File: config.mk
export PLATFORM = ihp-sg13g2
export DESIGN_NAME = nibble_stream_assembler
export DESIGN_NICKNAME = d
export VERILOG_FILES = /design/src/rtl/nibble_stream_assembler.sv
export SDC_FILE = /design/constraint.sdc
export NUM_CORES = 1
export LEC_CHECK = 0
export CORE_MARGIN = 17
export CORE_UTILIZATION = 45
export CTS_CLUSTER_DIAMETER = 60
export DETAILED_ROUTE_END_ITERATION = 8
export DONT_BUFFER_PORTS = 1
export PLACE_DENSITY_LB_ADDON = 0.15
export SKIP_CTS_REPAIR_TIMING = 1
export SYNTH_ARGS = -nofsm -noshare
export SYNTH_HDL_FRONTEND = slang
export SYNTH_SLANG_ARGS = --single-unit
File: constraint.sdc
create_clock -name clk -period 1.7 [get_ports clk]
set_input_delay 0.51 -clock clk [delete_from_list [all_inputs] [get_ports clk]]
set_output_delay 0.51 -clock clk [all_outputs]
set_load 0.005 [all_outputs]
File: src/rtl/nibble_stream_assembler.sv
// rtl/nibble_stream_assembler.sv - assembles a valid/ready nibble stream into bytes queued in a small output FIFO
module nibble_stream_assembler #(
    parameter int DEPTH = 4,
    parameter int CNT_W = 16
) (
    input  logic                     clk,
    input  logic                     rst_n,
    input  logic                     swap_en,
    input  logic [3:0]               nib_in,
    input  logic                     nib_valid,
    output logic                     nib_ready,
    input  logic                     flush,
    output logic [7:0]               byte_out,
    output logic                     byte_valid,
    input  logic                     byte_ready,
    output logic [$clog2(DEPTH):0]   fifo_count,
    output logic                     partial,
    output logic [CNT_W-1:0]         byte_cnt
);

    localparam int AW = $clog2(DEPTH);
    localparam int CW = AW + 1;
    localparam logic [CW-1:0] FULL_CNT = CW'(DEPTH);

    typedef enum logic {
        IDLE,
        HALF
    } state_t;

    state_t            state_q;
    state_t            state_d;
    logic [3:0]        held_q;
    logic              swap_q;
    logic [7:0]        mem [DEPTH];
    logic [AW-1:0]     wr_ptr;
    logic [AW-1:0]     rd_ptr;
    logic [CW-1:0]     count_q;
    logic [CNT_W-1:0]  cnt_q;
    logic              push;
    logic              pop;
    logic              first_accept;
    logic [7:0]        assembled;

    // nib_ready depends only on state, fill level, flush and reset - never on nib_valid
    always_comb begin
        state_d      = state_q;
        nib_ready    = 1'b0;
        push         = 1'b0;
        first_accept = 1'b0;
        if (rst_n) begin
            case (state_q)
                IDLE: begin
                    nib_ready = !flush;
                    if (nib_valid && !flush) begin
                        first_accept = 1'b1;
                        state_d      = HALF;
                    end
                end
                HALF: begin
                    if (flush) begin
                        state_d = IDLE;
                    end else begin
                        nib_ready = (count_q != FULL_CNT);
                        if (nib_valid && (count_q != FULL_CNT)) begin
                            push    = 1'b1;
                            state_d = IDLE;
                        end
                    end
                end
                default: state_d = IDLE;
            endcase
        end
    end

    // Order follows the swap setting captured with the first nibble, not the live input
    assign assembled = swap_q ? {nib_in, held_q} : {held_q, nib_in};
    assign pop       = (count_q != '0) && byte_ready;

    always_ff @(posedge clk) begin
        if (!rst_n) begin
            state_q <= IDLE;
            held_q  <= 4'h0;
            swap_q  <= 1'b0;
            wr_ptr  <= '0;
            rd_ptr  <= '0;
            count_q <= '0;
            cnt_q   <= '0;
            for (int i = 0; i < DEPTH; i++) begin
                mem[i] <= 8'h00;
            end
        end else begin
            state_q <= state_d;
            if (first_accept) begin
                held_q <= nib_in;
                swap_q <= swap_en;
            end
            if (push) begin
                mem[wr_ptr] <= assembled;
                wr_ptr      <= wr_ptr + AW'(1);
                cnt_q       <= cnt_q + CNT_W'(1);
            end
            if (pop) begin
                rd_ptr <= rd_ptr + AW'(1);
            end
            case ({push, pop})
                2'b10:   count_q <= count_q + CW'(1);
                2'b01:   count_q <= count_q - CW'(1);
                default: count_q <= count_q;
            endcase
        end
    end

    assign byte_out   = mem[rd_ptr];
    assign byte_valid = (count_q != '0);
    assign fifo_count = count_q;
    assign partial    = (state_q == HALF);
    assign byte_cnt   = cnt_q;

endmodule
==> results of run 1 <==
## area by class of cell
type	instances	area, µm²	share of cell area (%)
Clock buffer	17	392	5.90
Multi-Input combinational cell	231	2550	38.5
Tie cell	63	457	6.89
Timing Repair Buffer	15	111	1.67
Clock inverter	1	5.44	0.0820
Inverter	6	32.7	0.492
Sequential cell	63	3090	46.5
## synthesized netlist by cell type
master,number
mux4_1,8
nor3_1,3
o21ai_1,29
and4_1,3
mux2_1,14
nor3_2,1
and3_1,2
nand2_2,1
nand2_1,56
nor2_1,33
a21oi_2,1
buf_4,2
buf_8,3
xnor2_1,12
nand2b_2,1
nor4_2,3
nand3b_1,4
nand4_1,5
dfrbpq_1,63
nor2_2,1
nor4_1,6
tiehi,1
nand2b_1,4
or2_1,2
nand3_1,5
buf_1,8
a21o_1,10
xor2_1,4
or3_1,1
and2_1,7
buf_2,3
inv_1,6
a22oi_1,8
a21oi_1,7
## worst max-delay path, delay by kind of cell, from the launching register on
family,cells,cell delay (ns)
and+or+nand+nor,2,0.32
DFF,1,0.25
AOI/OAI and AO/OA,1,0.14
## worst max path at each step
stage / depth (start not counted) / startpoint / end / slack, ns
2_1_floorplan: 8 / rst_n / mem[1][6] / 0.26
6_report: 3 / fifo_count[0] / nib_ready / 0.15
4_1_cts: 2 / register / byte_out[7] / 0.12
5_1_grt: 3 / fifo_count[0] / nib_ready / 0.05
3_3_place_gp: 6 / flush / byte_cnt[14] / 0.13
3_5_place_dp: 6 / flush / byte_cnt[14] / 0.09
## stage by stage
| step | utilization (%) | worst slack [ns] |
|---|---|---|
| detailed placement | 50.0 | 0.0889 |
| global placement | 50.0 | 0.129 |
| finish | 53.2 | 0.146 |
| floorplan | - | 0.259 |
| CTS | 53.2 | 0.125 |
| global route | 53.2 | 0.0526 |
## power groups by stage
stage	Sequential, mW	Clock (mW)	Combinational [mW]
after floorplan	2.04	0	0.0626
after global placement	2.04	0	0.0648
after detailed placement	2.04	0	0.0654
after CTS	2.02	1.15	0.0657
after global routing	2.02	1.21	0.0759
final	2.02	1.11	0.0665
## registers in the layout (all words and copies together) (netlist names), named ones only
signal and flops:
swap_q 1, partial 1, byte_cnt 16, mem 32, held_q 4, rd_ptr 2, wr_ptr 2, fifo_count 3
## metal layers
metal,global-route usage [%],up-vias
Metal1,-,1252
Metal2,15.2,1046
Metal3,11.0,27
Metal4,0,0
Metal5,0,-
## logic make-up (layout without fill, tap and decap cells)
family / Yosys count / count (layout) / share of synthesized area (%)
buffers and inverters: 22 / 39 / 3.71
DFF: 63 / 63 / 52.6
AOI/OAI and AO/OA: 55 / 55 / 9.46
xor gates and xnor gates: 16 / 16 / 3.96
and+or+nand+nor: 138 / 138 / 20.6
muxes: 22 / 22 / 9.53
other: 1 / 63 / 0.124
==> metrics.md, run 1 <==
| Metric | Value |
|---|---|
| Initial DRC count | `110` |
| Power share of the sequential group | `63.1%` |
| Violated checks | `max-fanout violations` |
| Crit path launch type | `register` |
| Largest net degree at the start of global routing | `35` |
| Gate Count Post-Synth | `317` |
| LEAKAGE | `391 nW` |
| Vias after detailed routing | `2325` |
| FMAX | `644 MHz` |
| IO Count | `40` |
| Worst VDD drop | `between 5000 and 6000 µV` |
| Die height | `148 µm` |
| H-tree level count | `4` |
| Post-DR wirelength/cell | `24.2 µm` |
| WS Path Type | `reg -> out` |
| Port Buffer Count | `0` |
| Final antenna-violating net count | `0` |
| Power density over the cells | `482 nW/µm²` |
| Area post-placement | `approximately 6200 µm²` |
| Most frequent cells in the layout | `63 x dfrbpq_1, 63 x tiehi, 56 x nand2_1, 33 x nor2_1, 29 x o21ai_1` |
| TAP cells | `0` |
| Hold Violations, Final | `0` |
| WL Metal4 | `92 µm` |
| Seq/Total Area, Yosys | `52.6%` |
| GRT Total Usage | `6.43%` |
| Antenna violations before repair | `0` |
| Drt via density | `~5.9` |
| Grt ovf | `0` |
| Slew Viols, Final | `0` |
| Hold Slack | `approximately 0.26 ns` |
| Total power | `between 3 and 4 mW` |
| CTS Buf Count | `17` |
| Syn avg cell area | `18.5 µm²` |
| Worst Hold Launch | `rst_n` |
| Worst-path fanout max | `8` |
| Worst Hold Class | `in -> reg` |
| Final WL | `roughly 9600 µm` |
| Vias in the first global route | `2422` |
| Reg2reg end | `byte_cnt[4]` |
| Die footprint | `~22000 µm²` |
| Ant. Diodes | `0` |
| Final HPWL DP | `7140 µm` |
| Netlist cell types | `34` |
| Drt pass-1 iters | `4` |
| RD Place Congestion | `0.482` |
| Outcome | `complete, but fails checks` |
| Ratio of final minimum period to clock period | `91.4%` |
| # fillers | `697` |
| Setup TNS | `0 ns` |
| CTS max path bufs | `2` |
| Worst Path Arrival | `1.04 ns` |
| Design Area, Final | `6640 µm²` |
| FF-to-FF setup slack | `0.36 ns` |
| Sw frac | `14.1%` |
| Hold Path Sink | `held_q[3]` |
| Remaining DRCs | `0` |
| Max_cap viols | `0` |
| Layout cell share with drive strength beyond 1 | `6.57%` |
| RSZ-0062 raised after global routing | `false` |
| Crit. End Element | `output pin` |
| CTS root buffer | `buf_4` |
| Initial Util | `47.0%` |
| TritonCTS clock tree | `built` |
| Area leader, netlist | `dfrbpq_1` |
| Synth Register Bits | `63` |
| Min Tclk post-route | `approximately 1.6 ns` |
| Skew-Pair Late Insertion Delay | `0.33 ns` |
| Layout area overhead | `13.2%` |
| Synth top area share | `between 50% and 60%` |
| Clock network fraction of total power | `34.8%` |
| Slowest library cell on the worst path | `dfrbpq_1` |
| Final Non-Filler Cells | `396` |
| Psw | `452 µW` |
| Final setup viols | `0` |
| Worst-margin pin slew | `~0.35 ns` |
| Overall die width | `about 150 µm` |
| Synth warn | `1` |
| Sink Count | `63` |
| Cell chain of the critical path | `nor2_1 -> and2_1 -> a21oi_1` |
| Worst slew margin | `86.0%` |
| Top cells by area, synth | `dfrbpq_1 53%, nand2_1 6.9%, mux4_1 5.2%` |
| Clock skew | `around 0.0046 ns` |
| Synthesized area | `5860 µm²` |
| First-pass GRT wire length | `15500 µm` |
| WP data required | `1.19 ns` |
| Hold Path Stages | `1` |
| DP Cell Count | `378` |
| Reg-to-reg critical path startpoint | `partial` |
| Logic gate share of total power | `2.1%` |
| Cell Int Power | `2.75 mW` |
| CTS clock-pin slew for the worst setup and hold paths | `~0.030 ns` |
| Pins over their fanout limit | `1` |
| Final Net Count | `407` |
| Metal3 WL post-DR | `4620 µm` |
| Core area | `12500 µm²` |
| Num rows | `29` |
| Reg2Reg Depth | `6` |
| Top sig layer | `Metal4` |
| WL Metal2 | `4870 µm` |
| Worst path max stage delay | `0.25 ns` |
Note: power is estimated with default switching activity, not from simulation.
==> inputs of run 2 (changes only) <==
==> constraint.sdc (replaced) <==
create_clock -name clk -period 1.7 [get_ports clk]
set_input_delay 0.17 -clock clk [delete_from_list [all_inputs] [get_ports clk]]
set_output_delay 0.17 -clock clk [all_outputs]
set_load 0.005 [all_outputs]
==> metrics.md, run 2 (synthesis gave the netlist of run 1 again) <==
| Metric | Value |
|---|---|
| Most frequent cells in the layout | `63 x dfrbpq_1, 63 x tiehi, 56 x nand2_1, 33 x nor2_1, 29 x o21ai_1` |
| Largest net degree at the start of global routing | `35` |
| Outcome | `complete, but fails checks` |
| Bufs and invs on worst path | `3` |
| DP Cell Count | `379` |
| Setup TNS | `0 ns` |
| Initial DRC count | `156` |
| First-pass GRT wire length | `15700 µm` |
| TAP cells | `0` |
| CTS max path bufs | `2` |
| WP data required | `1.91 ns` |
| TritonCTS clock tree | `built` |
| Worst Hold Class | `in -> reg` |
| Die height | `148 µm` |
| Area post-placement | `6250 µm²` |
| Worst Path Arrival | `1.69 ns` |
| Remaining DRCs | `0` |
| Worst VDD drop | `9500 µV` |
| CTS root buffer | `buf_4` |
| Vias in the first global route | `2427` |
| Skew-Pair Late Insertion Delay | `0.33 ns` |
| WS Path Type | `reg -> reg` |
| Vias after detailed routing | `about 2300` |
| Final worst slack | `0.214 ns` |
| Initial Util | `47.0%` |
| Worst path max stage delay | `~0.4 ns` |
| Drt pass-1 iters | `4` |
| Final HPWL DP | `~7100 µm` |
| Sink Count | `63` |
| Grt ovf | `0` |
| Num rows | `29` |
| Worst-margin pin slew | `0.490 ns` |
| Crit path max-delay family | `buffers and inverters` |
| Final Non-Filler Cells | `406` |
| DP Worst Slack | `about 0.36 ns` |
| Final antenna-violating net count | `0` |
| Crit path launch type | `register` |
| Antenna violations before repair | `0` |
| Power density over the cells | `473 nW/µm²` |
| RD Place Congestion | `slightly below 0.5` |
| Pins over their fanout limit | `2` |
| Area of the multi-input gates | `about 2600 µm²` |
| LEAKAGE | `384 nW` |
| Storage element area | `roughly 3100 µm²` |
| Slew Viols, Final | `0` |
| Crit. End Element | `register` |
| Layout cell share with drive strength beyond 1 | `slightly above 6%` |
| Ratio of final minimum period to clock period | `87.4%` |
| # fillers | `694` |
| Cell chain of the critical path | `nor2_1 -> and2_1 -> buf_1 -> buf_1 -> nor2_1 -> nor3_1 -> dlygate4sd3_1` |
| Min Tclk post-route | `approximately 1.5 ns` |
| Post-DR wirelength/cell | `roughly 24 µm` |
| Hold Violations, Final | `0` |
| Overall die width | `148 µm` |
| Final setup viols | `0` |
| Max reg flops | `32` |
| Final WL | `9610 µm` |
| Worst slew margin | `80.5%` |
| Design Area, Final | `between 6000 and 7000 µm²` |
| Violated checks | `max-fanout violations` |
| Worst-path fanout max | `8` |
| Hold Slack | `0.0121 ns` |
| FMAX | `673 MHz` |
| Slowest library cell on the worst path | `dlygate4sd3_1` |
| Drt via density | `5.73` |
| Max_cap viols | `0` |
| GRT Total Usage | `around 6.4%` |
| RSZ-0062 raised after global routing | `false` |
| CTS clock-pin slew for the worst setup and hold paths | `approximately 0.030 ns` |
| CTS Buf Count | `17` |
| Largest Register | `mem` |
| Port Buffer Count | `0` |
| Ant. Diodes | `0` |
| Layout area overhead | `15.8%` |
| Fin util | `54.4%` |
| Total power | `3.21 mW` |
| Final Net Count | `between 400 and 500` |
| Clock skew | `0.00268 ns` |
| Die footprint | `21900 µm²` |
| H-tree level count | `4` |
| Core area | `12500 µm²` |
| IO Count | `40` |
run 2: cell count changes in the layout (fill, tap and decap cells not counted):
| cell | change |
|---|---|
| dlygate4sd3_1 | +9 |
| buf_2 | -1 |
| buf_1 | +2 |
run 2: final timing paths:
path                 startpoint          end  slack [ns]  depth (start not counted)
setup / recovery  fifo_count[0]      partial        0.21                          7
hold / removal            rst_n  byte_cnt[4]        0.01                          3
setup reg to reg  fifo_count[0]      partial        0.21                          7
hold reg to reg       mem[2][5]    mem[2][5]        0.30                          2
run 2: layout make-up:
cell class,instances,area share [%]
clock inverter,1,0.0802
sequential,63,45.5
inverter,6,0.481
timing repair buffer,25,3.87
tie,63,6.73
multi-input combinational,231,37.6
clock buffer,17,5.77
run 2: metal layers:
metal	GRT usage (%)	vias to the layer above	routed length (µm)	share of wire (%)
Metal1	-	1276	-	-
Metal2	15.0	1033	5100	53
Metal3	11.0	17	4460	46
Metal4	0	0	50	0.52
Metal5	0	-	0	0
run 2: where the power goes:
part	switching [mW]	internal, mW
logic	0.0477	0.0309
clock network	0.404	0.709
registers	0.00576	2.02
total	0.457	2.76
run 2: worst register-to-register path: stages (launching register included):
cell and delay [ns]:
dfrbpq_1 0.24, nor2_1 0.11, and2_1 0.19, buf_1 0.16, buf_1 0.13, nor2_1 0.05, nor3_1 0.09, dlygate4sd3_1 0.39
==> inputs of run 3 (changes only) <==
--- a/config.mk
+++ b/config.mk
@@ -5,7 +5,7 @@
 export SDC_FILE = /design/constraint.sdc
 export NUM_CORES = 1
 export LEC_CHECK = 0
-export CORE_MARGIN = 17
+export CORE_MARGIN = 18
 export CORE_UTILIZATION = 45
 export CTS_CLUSTER_DIAMETER = 60
 export DETAILED_ROUTE_END_ITERATION = 8
==> constraint.sdc (replaced) <==
create_clock -name clk -period 1.7 [get_ports clk]
set_input_delay 0.17 -clock clk [delete_from_list [all_inputs] [get_ports clk]]
set_output_delay 0.17 -clock clk [all_outputs]
set_load 0.1 [all_outputs]
==> metrics.md, run 3 (synthesis gave the netlist of run 1 again) <==
| Metric | Value |
|---|---|
| Max_cap viols | `0` |
| Outcome | `complete, but fails checks` |
| Critical path depth | `1` |
| Worst slew margin | `slightly below 80%` |
| Hold Violations, Final | `0` |
| Sink Count | `63` |
| Port Buffer Count | `0` |
| Worst path max stage delay | `about 0.60 ns` |
| Final WL | `~10000 µm` |
| Die footprint | `~23000 µm²` |
| First-pass GRT wire length | `15800 µm` |
| Final HPWL DP | `7210 µm` |
| GRT Total Usage | `6.44%` |
| WL Metal2 | `roughly 5400 µm` |
| Reg2reg end | `partial` |
| Final Net Count | `433` |
| Final setup viols | `0` |
| RD Place Congestion | `0.483` |
| Metal3 WL post-DR | `between 4000 and 5000 µm` |
| Grt ovf | `0` |
| Num rows | `29` |
| Skew-Pair Late Insertion Delay | `0.33 ns` |
| Final antenna-violating net count | `0` |
| Reg2Reg Depth | `4` |
| Core area | `12500 µm²` |
| Vias after detailed routing | `2396` |
| Largest Register | `mem` |
| Vias in the first global route | `2500` |
| RSZ-0062 raised after global routing | `false` |
| CTS clock-pin slew for the worst setup and hold paths | `0.03 ns` |
| Reg-to-reg critical path startpoint | `partial` |
| Crit path max-delay family | `multiplexers` |
| CTS max path bufs | `2` |
| Area post-placement | `6400 µm²` |
| Die height | `around 150 µm` |
| Crit path launch type | `register` |
| LEAKAGE | `374 nW` |
| Drt pass-1 iters | `4` |
| Layout area overhead | `17.3%` |
| Post-DR wirelength/cell | `23.6 µm` |
| Worst-margin pin slew | `0.569 ns` |
| Ant. Diodes | `0` |
| IO Count | `40` |
| CTS Buf Count | `17` |
| Layout cell share with drive strength beyond 1 | `under 10%` |
| Ratio of final minimum period to clock period | `91.8%` |
| WL Metal4 | `41 µm` |
| TritonCTS clock tree | `built` |
| Remaining DRCs | `0` |
| Worst-path fanout max | `8` |
| End point of the critical path | `byte_out[7]` |
| Overall die width | `150 µm` |
| FF-to-FF setup slack | `0.41 ns` |
| Design Area, Final | `6880 µm²` |
| Clock skew | `0.00374 ns` |
| Antenna violations before repair | `0` |
| Largest net degree at the start of global routing | `35` |
| Max reg flops | `32` |
| Bufs and invs on worst path | `0` |
| Crit. End Element | `output pin` |
| WP data required | `1.53 ns` |
| Pins over their fanout limit | `2` |
| Slowest library cell on the worst path | `mux4_1` |
| Worst VDD drop | `6510 µV` |
| Initial Util | `between 40% and 50%` |
| Cell chain of the critical path | `mux4_1` |
| Worst Hold Class | `in -> reg` |
| CTS root buffer | `buf_4` |
| Initial DRC count | `roughly 120` |
| Min Tclk post-route | `between 1.5 and 2 ns` |
| FMAX | `641 MHz` |
| Worst Path Arrival | `1.39 ns` |
| Violated checks | `max-fanout violations` |
| Slew Viols, Final | `0` |
| Setup TNS | `0 ns` |
| WS Path Type | `reg -> out` |
| TAP cells | `0` |
| Drt via density | `5.68` |
| Fin util | `55.2%` |
| Most frequent cells in the layout | `63 x dfrbpq_1, 63 x tiehi, 56 x nand2_1, 33 x nor2_1, 33 x buf_1` |
| Power density over the cells | `471 nW/µm²` |
| H-tree level count | `4` |
-- run 3: cell types whose count changed in the layout (fill, tap and decap cells not counted) --
| cell | change |
|---|---|
| buf_1 | +17 |
| dlygate4sd3_1 | -4 |
| buf_2 | +3 |
| a21oi_1 | -1 |
| a21oi_2 | +1 |
-- run 3: worst register-to-register path: stages, from the launching register on --
cell	delay (ns)
dfrbpq_1	0.18
buf_1	0.40
nor2_1	0.10
nor3_1	0.10
dlygate4sd3_1	0.39
-- run 3: worst min-delay path by stage --
stage | start | to | slack, ns | cells after the start
floorplan | mem[1][6] | mem[1][6] | 0.28 | 2
global route | nib_in[2] | held_q[2] | 0.01 | 2
global placement | mem[1][7] | mem[1][7] | 0.29 | 2
detailed placement | mem[1][1] | mem[1][1] | 0.29 | 2
CTS | rst_n | fifo_count[1] | -0.06 | 2
finish | rst_n | byte_cnt[4] | 0.001 | 3
-- run 3: cell type report --
class,count,area [µm²]
Clock buffer,17,392
Clock inverter,1,5.44
Fill cell,702,5590
Inverter,6,32.7
Multi-Input combinational cell,231,2560
Sequential cell,63,3090
Tie cell,63,457
Timing Repair Buffer,41,348
-- run 3: per-stage QoR --
stage	power [mW]	cells	setup WS, ns	hold WS, ns
5_1_grt	3.35	422	0.0734	0.0117
6_report	3.24	422	0.139	0.00122
3_5_place_dp	2.12	399	0.361	0.290
3_3_place_gp	2.12	399	0.359	0.288
2_1_floorplan	2.12	379	0.158	0.277
4_1_cts	3.25	417	-0.00202	-0.0623
-- run 3: where the power goes --
group	internal (mW)	switching, mW
registers	2.02	0.00448
clock network	0.709	0.410
logic	0.0310	0.0686
-- run 3: metal layers --
layer   GRT usage, %  vias to the layer above  part of all wire (%)
Metal5             0                        -                     0
Metal4             0                        0                  0.41
Metal3          10.3                       14                    45
Metal2          16.1                     1070                    54
Metal1             -                     1312                     -
